File: src/rtl/vs_result_buffer_ctrl.sv
// Value-skip result buffer controller: hands out result slots, captures execute
// results and serves registered pickups from skipped instructions.
module vs_result_buffer_ctrl #(
    parameter  int unsigned RESULT_BUFFER_SIZE    = 8,
    localparam int unsigned RESULT_BUFFER_ID_SIZE = $clog2(RESULT_BUFFER_SIZE)
) (
    input  logic                             clk,
    input  logic                             reset,
    input  logic                             alloc_req,
    output logic                             alloc_gnt,
    output logic [RESULT_BUFFER_ID_SIZE-1:0] alloc_idx,
    input  logic                             wr_en,
    input  logic [RESULT_BUFFER_ID_SIZE-1:0] wr_idx,
    input  logic [31:0]                      wr_data,
    input  logic                             pick_en,
    input  logic [RESULT_BUFFER_ID_SIZE-1:0] pick_idx,
    input  logic                             pick_release,
    output logic                             pick_valid,
    output logic [31:0]                      pick_data,
    input  logic                             flush,
    output logic [RESULT_BUFFER_ID_SIZE:0]   free_count,
    output logic                             full,
    output logic                             empty,
    output logic                             err
);

    localparam int unsigned N     = RESULT_BUFFER_SIZE;
    localparam int unsigned ID_W  = RESULT_BUFFER_ID_SIZE;
    localparam int unsigned CNT_W = RESULT_BUFFER_ID_SIZE + 1;

    typedef enum logic [1:0] {
        ST_FREE  = 2'd0,
        ST_ALLOC = 2'd1,
        ST_VALID = 2'd2
    } ent_state_e;

    ent_state_e       ent_state     [N];
    ent_state_e       ent_state_nxt [N];
    logic [31:0]      ent_data      [N];
    logic [ID_W-1:0]  rr_ptr;
    logic [ID_W-1:0]  rr_ptr_nxt;

    logic             srch_found;
    logic [ID_W-1:0]  srch_idx;
    logic             grant;
    logic             wr_ok;
    logic             wr_bad;
    logic             pick_hit;
    logic             pick_bad;

    // Entry state and round-robin pointer register
    always_ff @(posedge clk or posedge reset) begin
        if (reset) begin
            for (int unsigned i = 0; i < N; i++) begin
                ent_state[ID_W'(i)] <= ST_FREE;
            end
            rr_ptr <= '0;
        end else begin
            ent_state <= ent_state_nxt;
            rr_ptr    <= rr_ptr_nxt;
        end
    end

    // First FREE entry at or after rr_ptr, wrapping
    always_comb begin
        srch_found = 1'b0;
        srch_idx   = '0;
        for (int unsigned k = 0; k < N; k++) begin
            if (!srch_found && ent_state[rr_ptr + ID_W'(k)] == ST_FREE) begin
                srch_found = 1'b1;
                srch_idx   = rr_ptr + ID_W'(k);
            end
        end
    end

    // Next-state: flush overrides; grant, write and release target disjoint states
    always_comb begin
        ent_state_nxt = ent_state;
        rr_ptr_nxt    = rr_ptr;
        grant    = alloc_req && srch_found && !flush;
        wr_ok    = wr_en && !flush && (ent_state[wr_idx] == ST_ALLOC);
        wr_bad   = wr_en && !flush && (ent_state[wr_idx] != ST_ALLOC);
        pick_hit = pick_en && !flush && (ent_state[pick_idx] == ST_VALID);
        pick_bad = pick_en && !flush && (ent_state[pick_idx] == ST_FREE);
        if (flush) begin
            for (int unsigned i = 0; i < N; i++) begin
                ent_state_nxt[ID_W'(i)] = ST_FREE;
            end
            rr_ptr_nxt = '0;
        end else begin
            if (grant) begin
                ent_state_nxt[srch_idx] = ST_ALLOC;
                rr_ptr_nxt              = srch_idx + ID_W'(1);
            end
            if (wr_ok) begin
                ent_state_nxt[wr_idx] = ST_VALID;
            end
            if (pick_hit && pick_release) begin
                ent_state_nxt[pick_idx] = ST_FREE;
            end
        end
    end

    // Result storage, registered pickup and sticky error
    always_ff @(posedge clk or posedge reset) begin
        if (reset) begin
            for (int unsigned i = 0; i < N; i++) begin
                ent_data[ID_W'(i)] <= '0;
            end
            pick_valid <= 1'b0;
            pick_data  <= '0;
            err        <= 1'b0;
        end else begin
            if (wr_ok) begin
                ent_data[wr_idx] <= wr_data;
            end
            pick_valid <= pick_hit;
            if (pick_hit) begin
                pick_data <= ent_data[pick_idx];
            end
            if (wr_bad || pick_bad) begin
                err <= 1'b1;
            end
        end
    end

    // Outputs; grant is masked while reset is asserted
    always_comb begin
        free_count = '0;
        for (int unsigned i = 0; i < N; i++) begin
            if (ent_state[ID_W'(i)] == ST_FREE) begin
                free_count = free_count + CNT_W'(1);
            end
        end
        alloc_gnt = grant && !reset;
        alloc_idx = srch_idx;
        full      = (free_count == '0);
        empty     = (free_count == CNT_W'(N));
    end

endmodule
File: config.mk
export PLATFORM = asap7
export DESIGN_NAME = vs_result_buffer_ctrl
export DESIGN_NICKNAME = d
export VERILOG_FILES = /design/src/rtl/vs_result_buffer_ctrl.sv
export SDC_FILE = /design/constraint.sdc
export NUM_CORES = 1
export LEC_CHECK = 0
export ABC_AREA = 1
export ABC_CLOCK_PERIOD_IN_PS = 4170
export BUFFER_PORTS_ARGS = -buffer_cell BUFx2_ASAP7_75t_R
export CAP_MARGIN = 40
export CORE_MARGIN = 1.5
export CORE_UTILIZATION = 55
export CORNER = TC
export CTS_BUF_LIST = BUFx16f_ASAP7_75t_R
export DETAILED_ROUTE_END_ITERATION = 12
export HOLD_SLACK_MARGIN = 12.0
export PLACE_DENSITY_LB_ADDON = 0.05
export REMOVE_ABC_BUFFERS = 1
export SLEW_MARGIN = 15
export SYNTH_ARGS = -nofsm -noshare
export SYNTH_HDL_FRONTEND = slang
export SYNTH_SLANG_ARGS = --single-unit
File: constraint.sdc
# times in ps, capacitances in fF
create_clock -name clk -period 4170 [get_ports clk]
set_input_delay 834 -clock clk [delete_from_list [all_inputs] [get_ports clk]]
set_output_delay 834 -clock clk [all_outputs]
set_load 5 [all_outputs]
==> run_results.csv, run 1 <==
group,metric,value,unit
detailed_routing,routedWlPerCell,2.43,um
critical_path,rr_worst_depth,10,
global_route,grtUsageTotal,10.9,%
cts,clk_path_buf_depth,3,
synthesis,synthTopCellsByCount,"NOR2x1 (396), DFFASRHQNx1 (309), AO21x1 (294)",
cts,cts_root_buffer,"BUFx16f",
critical_path,crit_fanout,11,
die,die_height,23.7,um
synthesis,ys_warn_count,1,
cts,ctsResizeCount,0,
cts,clk_pin_slew,19,ps
detailed_routing,dr.pass1.iters,4,
final_layout,drive_above_1_share,13.2,%
timing,tightest_slew,279,ps
detailed_routing,post-route-drc-count,0,
die,start_util,55.7,%
die,die_x,23.7,um
power_and_ir_drop,cellLeakagePower,0.203,uW
critical_path,crit_path_start,"flush",
critical_path,rr_startpoint,"ent_state[8]$_DFF_PP0_",
cts,holdBufCountCts,0,
synthesis,ys_types,42,
synthesis,synthArstFlopShare,100,%
final_layout,fin_util,62.7,%
synthesis,synth_top_area_cell,"DFFASRHQNx1",
timing,fmax,556,MHz
final_layout,ff_latch_area,117,um2
detailed_routing,detail-route-antenna-nets,0,
global_route,grt-ovfl-total,0,
synthesis,syn_area_per_cell,0.147,um2
global_route,grt_max_degree,155,
synthesis,netlist_instances,1609,
synthesis,yosys_register_bits,309,
final_layout,antenna_cells,0,
critical_path,worstPathRequired,3336,ps
flow_run,max_cap_violations,0,
critical_path,critical_path_arrival,963,ps
global_route,grt_pass1_vias,14200,
synthesis,ys.flop_type,"DFFASRHQNx1",
cts,cts_buffers,18,
detailed_routing,wl_m2,1910,um
detailed_routing,drt_wl_total,5160,um
critical_path,worstSetupEndpointType,"primary output",
timing,fin_skew,6.70,ps
power_and_ir_drop,irDropWorstVdd,0.406,mV
detailed_routing,dr_wl_m4,558,um
hold_path,min_path_cells,1,
place,dp_hpwl,3280,um
timing,slew_violations,0,
detailed_routing,dr_wl_m3,2580,um
detailed_routing,vias,15800,
die,core_region_area,424,um2
synthesis,synth.most_common_cell,"NOR2x1",
final_layout,fill_cells,2328,
cts,htreeDepth,1,
global_route,grt_pass1_wl,7940,um
final_layout,nets,2007,
detailed_routing,first_iter_violations,459,
critical_path,crit_type,"in -> out",
synthesis,yosysSeqAreaShare,49.6,%
die,die_area,563,um2
cts,cts.sinks,309,
synthesis,synth_top_area_share,49.6,%
cts,cts_tree,"done",
hold_path,hp-class,"reg -> reg",
timing,finalHoldViolCount,0,
hold_path,hold_start,"pick_data[2]$_DFFE_PP0P_",
critical_path,start_kind,"input pin",
power_and_ir_drop,cellPowerDensity,806,nW/um2
cts,clock_latency,73,ps
synthesis,synth.area.top_cells,"DFFASRHQNx1 (50%), NOR2x1 (15%), AO21x1 (11%)",
final_layout,multi_input_area,104,um2
synthesis,syn_area,236,um2
final_layout,area_growth,12.5,%
place,portBuffers,88,
timing,max_slew_margin,12.8,%
timing,setup_violations,0,
timing,rsz0062_at_grt,"no",
cts,cts_setup_buffers,0,
die,num_rows,76,
timing,period_share,43.1,%
status,status,"finished clean",
place,gp_congestion,0.581,
detailed_routing,viasPerCell,7.46,
timing,finalSetupTns,0,ps
die,io_pins,89,
timing,fin_crit,1797,ps
==> logic make-up after synthesis <==
group,synth area share (%)
and+or+nand+nor,22.3
buffers and inverters,6.35
AOI/OAI and AO/OA,20.7
adders and majority gates,0.0864
other,0.0185
DFF,49.6
xor gates and xnor gates,0.950
==> worst max-delay path: stages <==
cell    delay [ps]
BUFx2           21
INVx1           40
AND3x1          38
BUFx2           29
==> final timing paths <==
kind / endpoint / slack [ps]
max: alloc_gnt / 2373
min: pick_data[2]$_DFFE_PP0P_ / 58
max reg2reg: ent_data[241]$_DFFE_PP0P_ / 3621
min reg2reg: pick_data[2]$_DFFE_PP0P_ / 58
max in group asynchronous: ent_data[152]$_DFFE_PP0P_ / 3069
min in group asynchronous: ent_data[148]$_DFFE_PP0P_ / 766
==> power by group <==
part | total, uW | internal [uW] | leakage [uW] | switching [uW]
sequential | 101 | 91.3 | 0.0613 | 9.23
combinational | 49.2 | 22.7 | 0.131 | 26.4
clock | 64.7 | 32.7 | 0.0108 | 32.0
==> flip-flops by register name, indices dropped and copies added (netlist names) <==
| register | flops |
|---|---|
| ent_data | 256 |
| ent_state | 16 |
| err | 1 |
| pick_data | 32 |
| pick_valid | 1 |
| rr_ptr | 3 |
==> per-stage QoR <==
stage | cells | setup WS (ps) | total power (uW) | hold slack (ps) | cell area, um2
finish | 2125 | 2373 | 214 | 58.4 | 266
global route | 2125 | 2367 | 220 | 61.6 | 266
CTS | 2124 | 2373 | 215 | 58.4 | 266
detailed placement | 2092 | 2372 | 151 | 58.9 | 258
global placement | 2078 | 2374 | 151 | 58.3 | 254
floorplan | 1820 | 1428 | 144 | 56.1 | 241
==> cells in the final DEF (no fill, tap or decap), types with 29 or more instances in the layout <==
| master | instances |
|---|---|
| NOR2x1 | 396 |
| AND3x1 | 34 |
| DFFASRHQNx1 | 309 |
| BUFx16f | 29 |
| BUFx2 | 88 |
| AOI21x1 | 38 |
| OAI22x1 | 47 |
| INVx1 | 129 |
| NAND2x1 | 57 |
| TIEHIx1 | 309 |
| AO21x1 | 294 |
==> routing by layer <==
metal,vias up,track usage (%),part of all wire [%]
M1,5723,-,-
M2,9012,27.1,37
M3,1010,22.6,50
M4,99,1.97,11
M5,0,1.55,2.0
M6,0,0,0
M7,-,0,0
==> layout make-up <==
type | instances | area share, %
Tie cell | 309 | 5.08
Multi-Input combinational cell | 1058 | 39.2
Clock buffer | 19 | 2.29
Inverter | 144 | 2.48
Tap cell | 152 | 1.67
Sequential cell | 309 | 44.0
Timing Repair Buffer | 121 | 4.90
Clock inverter | 13 | 0.373
(Power assumes the default switching activity.)
==> inputs of run 2 (changes only) <==
--- a/config.mk
+++ b/config.mk
@@ -5,8 +5,8 @@
 export SDC_FILE = /design/constraint.sdc
 export NUM_CORES = 1
 export LEC_CHECK = 0
-export ABC_AREA = 1
-export ABC_CLOCK_PERIOD_IN_PS = 4170
+export ABC_AREA = 0
+export ABC_CLOCK_PERIOD_IN_PS = 1715
 export BUFFER_PORTS_ARGS = -buffer_cell BUFx2_ASAP7_75t_R
 export CAP_MARGIN = 40
 export CORE_MARGIN = 1.5
==> constraint.sdc (replaced) <==
# times in ps, capacitances in fF
create_clock -name clk -period 1715 [get_ports clk]
set_input_delay 343 -clock clk [delete_from_list [all_inputs] [get_ports clk]]
set_output_delay 343 -clock clk [all_outputs]
set_load 5 [all_outputs]
==> run_results.csv, run 2 <==
group,metric,value,unit
critical_path,rr_startpoint,"rr_ptr[1]$_DFFE_PP0P_",
critical_path,crit_fanout,22,
timing,tightest_slew,258,ps
place,dp_slack,853,ps
final_layout,mostFrequentLayoutCells,"DFFASRHQNx1 (309), TIEHIx1 (309), OA21x2 (302)",
flow_run,max_cap_violations,0,
critical_path,ff2ff_setup_slack,1140,ps
synthesis,ys.flop_type,"DFFASRHQNx1",
place,portBuffers,88,
final_layout,area_growth,11.7,%
detailed_routing,wl_m2,1940,um
final_layout,fill_cells,2216,
detailed_routing,dr_wl_m4,551,um
detailed_routing,first_iter_violations,412,
synthesis,yosys.area_share.xor_xnor,1.44,%
hold_path,hp-class,"reg -> reg",
cts,clock_latency,73,ps
die,num_rows,76,
timing,setup_slack,771,ps
final_layout,nets,1854,
final_layout,top_register,"ent_data",
critical_path,cpPeakStageDelay,134,ps
die,die_x,23.7,um
detailed_routing,dr.pass1.iters,4,
synthesis,ys_warn_count,1,
cts,holdBufCountCts,0,
timing,period_share,55.0,%
synthesis,synth-compound-area-share,26.3,%
cts,ctsResizeCount,0,
power_and_ir_drop,cellLeakagePower,0.205,uW
hold_path,min_to,"pick_data[22]$_DFFE_PP0P_",
detailed_routing,vias,16000,
die,die_height,23.7,um
critical_path,worstPathRequired,1372,ps
detailed_routing,viasPerCell,8.12,
critical_path,rr_worst_depth,9,
power_and_ir_drop,total_power,729,uW
place,dp_hpwl,3170,um
synthesis,synth.area.top_cells,"DFFASRHQNx1 (50%), OA21x2 (13%), NAND2x1 (10%)",
final_layout,largest_register_ffs,256,
global_route,grtUsageTotal,10.9,%
global_route,grt_pass1_vias,13900,
hold_path,hold_start,"pick_data[22]$_DFFE_PP0P_",
timing,finalSetupTns,0,ps
detailed_routing,highest_layer,"M5",
synthesis,netlist_instances,1478,
synthesis,synth.most_common_cell,"DFFASRHQNx1",
hold_path,min_path_cells,2,
cts,clk_pin_slew,16,ps
cts,cts_root_buffer,"BUFx16f",
timing,max_slew_margin,19.2,%
critical_path,critical_path_arrival,601,ps
synthesis,yosys_register_bits,309,
global_route,grt_pass1_wl,7950,um
die,start_util,55.5,%
timing,finalHoldViolCount,0,
detailed_routing,dr_wl_m3,2550,um
synthesis,syn_area_per_cell,0.159,um2
place,gp_congestion,0.587,
synthesis,syn_area,235,um2
synthesis,synth_adder_area_share,0.199,%
final_layout,drive_above_1_share,29.0,%
place,dpl-instance-area,254,um2
synthesis,ys_types,38,
detailed_routing,post-route-drc-count,0,
cts,htreeDepth,1,
synthesis,synthArstFlopShare,100,%
timing,fmax,1060,MHz
synthesis,synth_simple_gate_area_share,17.1,%
timing,fin_crit,944,ps
global_route,grt_max_degree,115,
synthesis,synth_top_area_cell,"DFFASRHQNx1",
critical_path,path_buf_inv,2,
timing,slew_violations,0,
power_and_ir_drop,cellPowerDensity,2780,nW/um2
critical_path,crit_type,"reg -> out",
power_and_ir_drop,irDropWorstVdd,3.29,mV
critical_path,reg2reg_to,"ent_state[8]$_DFF_PP0_",
critical_path,worstSetupEndpointType,"primary output",
cts,clk_path_buf_depth,3,
detailed_routing,routedWlPerCell,2.62,um
synthesis,synth_comb_area_leader,"compound AO/OA/AOI/OAI gates",
detailed_routing,drt_wl_total,5170,um
final_layout,postLayoutCellArea,262,um2
timing,setup_violations,0,
timing,fin_skew,8.57,ps
cts,cts_setup_buffers,0,
final_layout,antenna_cells,0,
critical_path,slowest_stage,"DFFASRHQNx1",
die,core_region_area,423,um2
cts,cts_buffers,18,
critical_path,crit_chain,"INVx2 > AOI211x1 > NOR3x1 > OR4x1 > NOR2x1 > OA211x2 > OR5x1 > BUFx2",
cts,cts_tree,"done",
die,die_area,560,um2
cts,cts.sinks,309,
synthesis,synthTopCellsByCount,"DFFASRHQNx1 (309), OA21x2 (302), NAND2x1 (272)",
die,io_pins,89,
final_layout,reg_top3,"ent_data x256, pick_data x32, ent_state x16",
synthesis,synth_top_area_share,49.9,%
critical_path,critical_path.top_delay_family,"simple AND/OR/NAND/NOR gates",
status,status,"finished clean",
critical_path,start_kind,"flip-flop",
detailed_routing,detail-route-antenna-nets,0,
timing,rsz0062_at_grt,"no",
critical_path,crit_path_start,"rr_ptr[0]$_DFFE_PP0P_",
global_route,grt-ovfl-total,0,
synthesis,yosysSeqAreaShare,49.9,%
[run 2: logic make-up after synthesis]
logic type,Yosys count
compound gates,522
simple gates,436
flops,309
buf+inv,186
xor+xnor,21
fa+ha+maj,3
other cells,1
[run 2: through the flow]
| step | instances | hold WS, ps | utilization, % |
|---|---|---|---|
| after floorplan | 1670 | 71.0 | - |
| after global placement | 1931 | 72.0 | 59.6 |
| after detailed placement | 1937 | 72.1 | 60.1 |
| after CTS | 1969 | 71.8 | 61.7 |
| after global routing | 1972 | 74.3 | 62.0 |
| final | 1972 | 71.4 | 62.0 |
[run 2: final cells by class]
type                            instances  area [um2]  share of cell area (%)
Clock buffer                           19        6.09                    2.32
Clock inverter                         13       0.816                   0.311
Inverter                               70        3.21                    1.22
Multi-Input combinational cell        982         106                    40.3
Sequential cell                       309         117                    44.7
Tap cell                              152        4.43                    1.69
Tie cell                              309        13.5                    5.15
Timing Repair Buffer                  118        11.3                    4.31
[run 2: how the worst max path moves through the flow]
stage          depth (start not counted)  slack (ps)                        to
2_1_floorplan                          1         516   ent_data[0]$_DFFE_PP0P_
3_3_place_gp                          10         859  pick_data[0]$_DFFE_PP0P_
3_5_place_dp                           8         853              alloc_idx[1]
4_1_cts                                8         773              alloc_idx[1]
5_1_grt                                8         749              alloc_idx[1]
6_report                               8         771              alloc_idx[1]
[run 2: report_power, final]
part           internal [uW]  total [uW]  switching, uW
combinational            142         296            154
clock                   78.7         154           75.5
sequential               242         279           36.6
total                    463         729            266
[run 2: layer usage]
metal  vias up  global-route usage, %
M4         101                   1.51
M3        1087                   22.0
M1        5529                      -
M2        9302                   27.8
M6           0                      0
M7           -                      0
M5           0                   1.96
[run 2: worst register-to-register path, delay by kind of cell (launching register included)]
| kind | cells | stage delay [ps] |
|---|---|---|
| buf+inv | 1 | 76 |
| simple gates | 6 | 253 |
| flops | 1 | 140 |
| compound gates | 2 | 91 |
==> inputs of run 3 (changes only) <==
--- a/config.mk
+++ b/config.mk
@@ -6,7 +6,7 @@
 export NUM_CORES = 1
 export LEC_CHECK = 0
 export ABC_AREA = 0
-export ABC_CLOCK_PERIOD_IN_PS = 1715
+export ABC_CLOCK_PERIOD_IN_PS = 880
 export BUFFER_PORTS_ARGS = -buffer_cell BUFx2_ASAP7_75t_R
 export CAP_MARGIN = 40
 export CORE_MARGIN = 1.5
==> constraint.sdc (replaced) <==
# times in ps, capacitances in fF
create_clock -name clk -period 880 [get_ports clk]
set_input_delay 176 -clock clk [delete_from_list [all_inputs] [get_ports clk]]
set_output_delay 176 -clock clk [all_outputs]
set_load 5 [all_outputs]
==> run_results.csv, run 3 (synthesis gave the netlist of run 2 again) <==
group,metric,value,unit
status,status,"finished clean",
die,die_area,560,um2
critical_path,cpPeakStageDelay,138,ps
critical_path,reg2reg_to,"ent_state[10]$_DFF_PP0_",
critical_path,critical_path.top_delay_family,"simple AND/OR/NAND/NOR gates",
final_layout,fill_cells,2189,
cts,cts_buffers,18,
die,die_x,23.7,um
critical_path,crit_path_start,"rr_ptr[1]$_DFFE_PP0P_",
critical_path,cp_common_cell,"OR4x1",
detailed_routing,dr.pass1.iters,4,
timing,fin_crit,771,ps
final_layout,largest_register_ffs,256,
cts,clk_path_buf_depth,3,
place,portBuffers,88,
critical_path,critical_path_arrival,595,ps
final_layout,nets,1854,
critical_path,crit_cells,8,
die,start_util,55.5,%
detailed_routing,detail-route-antenna-nets,0,
timing,fmax,1300,MHz
timing,finalSetupTns,0,ps
die,io_pins,89,
power_and_ir_drop,cellPowerDensity,5410,nW/um2
hold_path,hold_start,"pick_data[10]$_DFFE_PP0P_",
die,die_height,23.7,um
cts,ctsResizeCount,0,
critical_path,crit_type,"reg -> out",
cts,cts_tree,"done",
hold_path,hp-class,"reg -> reg",
final_layout,reg_top3,"ent_data x256, pick_data x32, ent_state x16",
global_route,grt_pass1_wl,7930,um
timing,fin_skew,8.19,ps
timing,holdWs,71.7,ps
critical_path,slowest_stage,"DFFASRHQNx1",
cts,clk_pin_slew,16,ps
detailed_routing,dr_wl_m4,563,um
final_layout,antenna_cells,0,
detailed_routing,dr_wl_m3,2510,um
final_layout,mostFrequentLayoutCells,"DFFASRHQNx1 (309), TIEHIx1 (309), OA21x2 (302)",
detailed_routing,viasPerCell,8.17,
cts,htreeDepth,1,
critical_path,ff2ff_setup_slack,310,ps
detailed_routing,drt_wl_total,5170,um
global_route,grt-ovfl-total,0,
detailed_routing,wl_m2,1960,um
place,gp_congestion,0.569,
global_route,grt_max_degree,151,
final_layout,drive_above_1_share,29.2,%
place,dp_hpwl,3080,um
cts,holdBufCountCts,0,
place,place_inst,1936,
critical_path,rr_startpoint,"rr_ptr[1]$_DFFE_PP0P_",
critical_path,path_buf_inv,2,
power_and_ir_drop,irDropWorstVdd,7.33,mV
critical_path,rr_worst_depth,9,
final_layout,layoutNonFillerInstCount,1972,
final_layout,area_growth,11.7,%
timing,rsz0062_at_grt,"no",
critical_path,worstSetupEndpointType,"primary output",
timing,max_slew_margin,21.0,%
cts,cts_setup_buffers,0,
timing,setup_violations,0,
cts,clock_latency,74,ps
hold_path,min_path_cells,2,
critical_path,start_kind,"flip-flop",
die,core_region_area,423,um2
timing,finalHoldViolCount,0,
final_layout,top_register,"ent_data",
timing,period_share,87.6,%
detailed_routing,routedWlPerCell,2.62,um
timing,tightest_slew,253,ps
hold_path,min_to,"pick_data[10]$_DFFE_PP0P_",
detailed_routing,vias,16100,
critical_path,crit_fanout,20,
timing,slew_violations,0,
flow_run,max_cap_violations,0,
detailed_routing,post-route-drc-count,0,
global_route,grtUsageTotal,10.8,%
critical_path,crit_chain,"INVx2 > AOI211x1 > NOR3x1 > OR4x1 > OR4x1 > NOR2x1 > OR5x1 > BUFx2",
critical_path,worstPathRequired,704,ps
global_route,grt_pass1_vias,13900,
detailed_routing,first_iter_violations,499,
power_and_ir_drop,cellLeakagePower,0.203,uW
die,num_rows,76,
cts,cts_root_buffer,"BUFx16f",
cts,cts.sinks,309,
==> run 3: cell count changes in the layout (fill, tap and decap cells not counted), sizes merged <==
cell,previous run,this run
BUF,137,136
CKINVDC,0,2
INV,83,82
==> run 3: final cells by class <==
cell class / count / area [um2] / share of cell area [%]
Sequential cell: 309 / 117 / 44.6
Multi-Input combinational cell: 982 / 106 / 40.3
Tie cell: 309 / 13.5 / 5.15
Timing Repair Buffer: 118 / 11.1 / 4.22
Clock buffer: 18 / 5.77 / 2.20
Tap cell: 152 / 4.43 / 1.69
Inverter: 70 / 3.21 / 1.22
Clock inverter: 14 / 1.44 / 0.550
==> run 3: per-layer routing <==
metal | track usage [%] | share of wire (%)
M5 | 1.92 | 2.5
M2 | 27.8 | 38
M4 | 1.77 | 11
M3 | 21.7 | 49
M6 | 0 | 0
M7 | 0 | 0
==> run 3: per-stage QoR <==
stage                     setup slack, ps  cell area, um2  utilization (%)  total power [uW]
final                                 109             262             62.0              1420
after global routing                 91.8             262             62.0              1460
after CTS                             112             261             61.6              1420
after detailed placement              193             254             59.9              1120
after global placement                202             253             59.8              1120
after floorplan                      -152             240                -              1040
==> run 3: how the worst max path moves through the flow <==
stage | endpoint
after detailed placement | alloc_idx[1]
after global placement | alloc_idx[1]
after floorplan | ent_data[0]$_DFFE_PP0P_
final | alloc_idx[1]
after global routing | alloc_idx[1]
after CTS | alloc_idx[1]
==> run 3: power by group <==
part           switching (uW)  internal, uW  total [uW]  leakage [uW]
combinational             301           277         578         0.132
sequential               69.5           472         541        0.0604
clock                     152           148         300        0.0104
total                     522           897        1420         0.203
==> run 3: tightest hold or removal path, stage by stage, from the launching register on <==
cell,delay [ps]
DFFASRHQNx1,53
INVx1,11
OA21x2,23
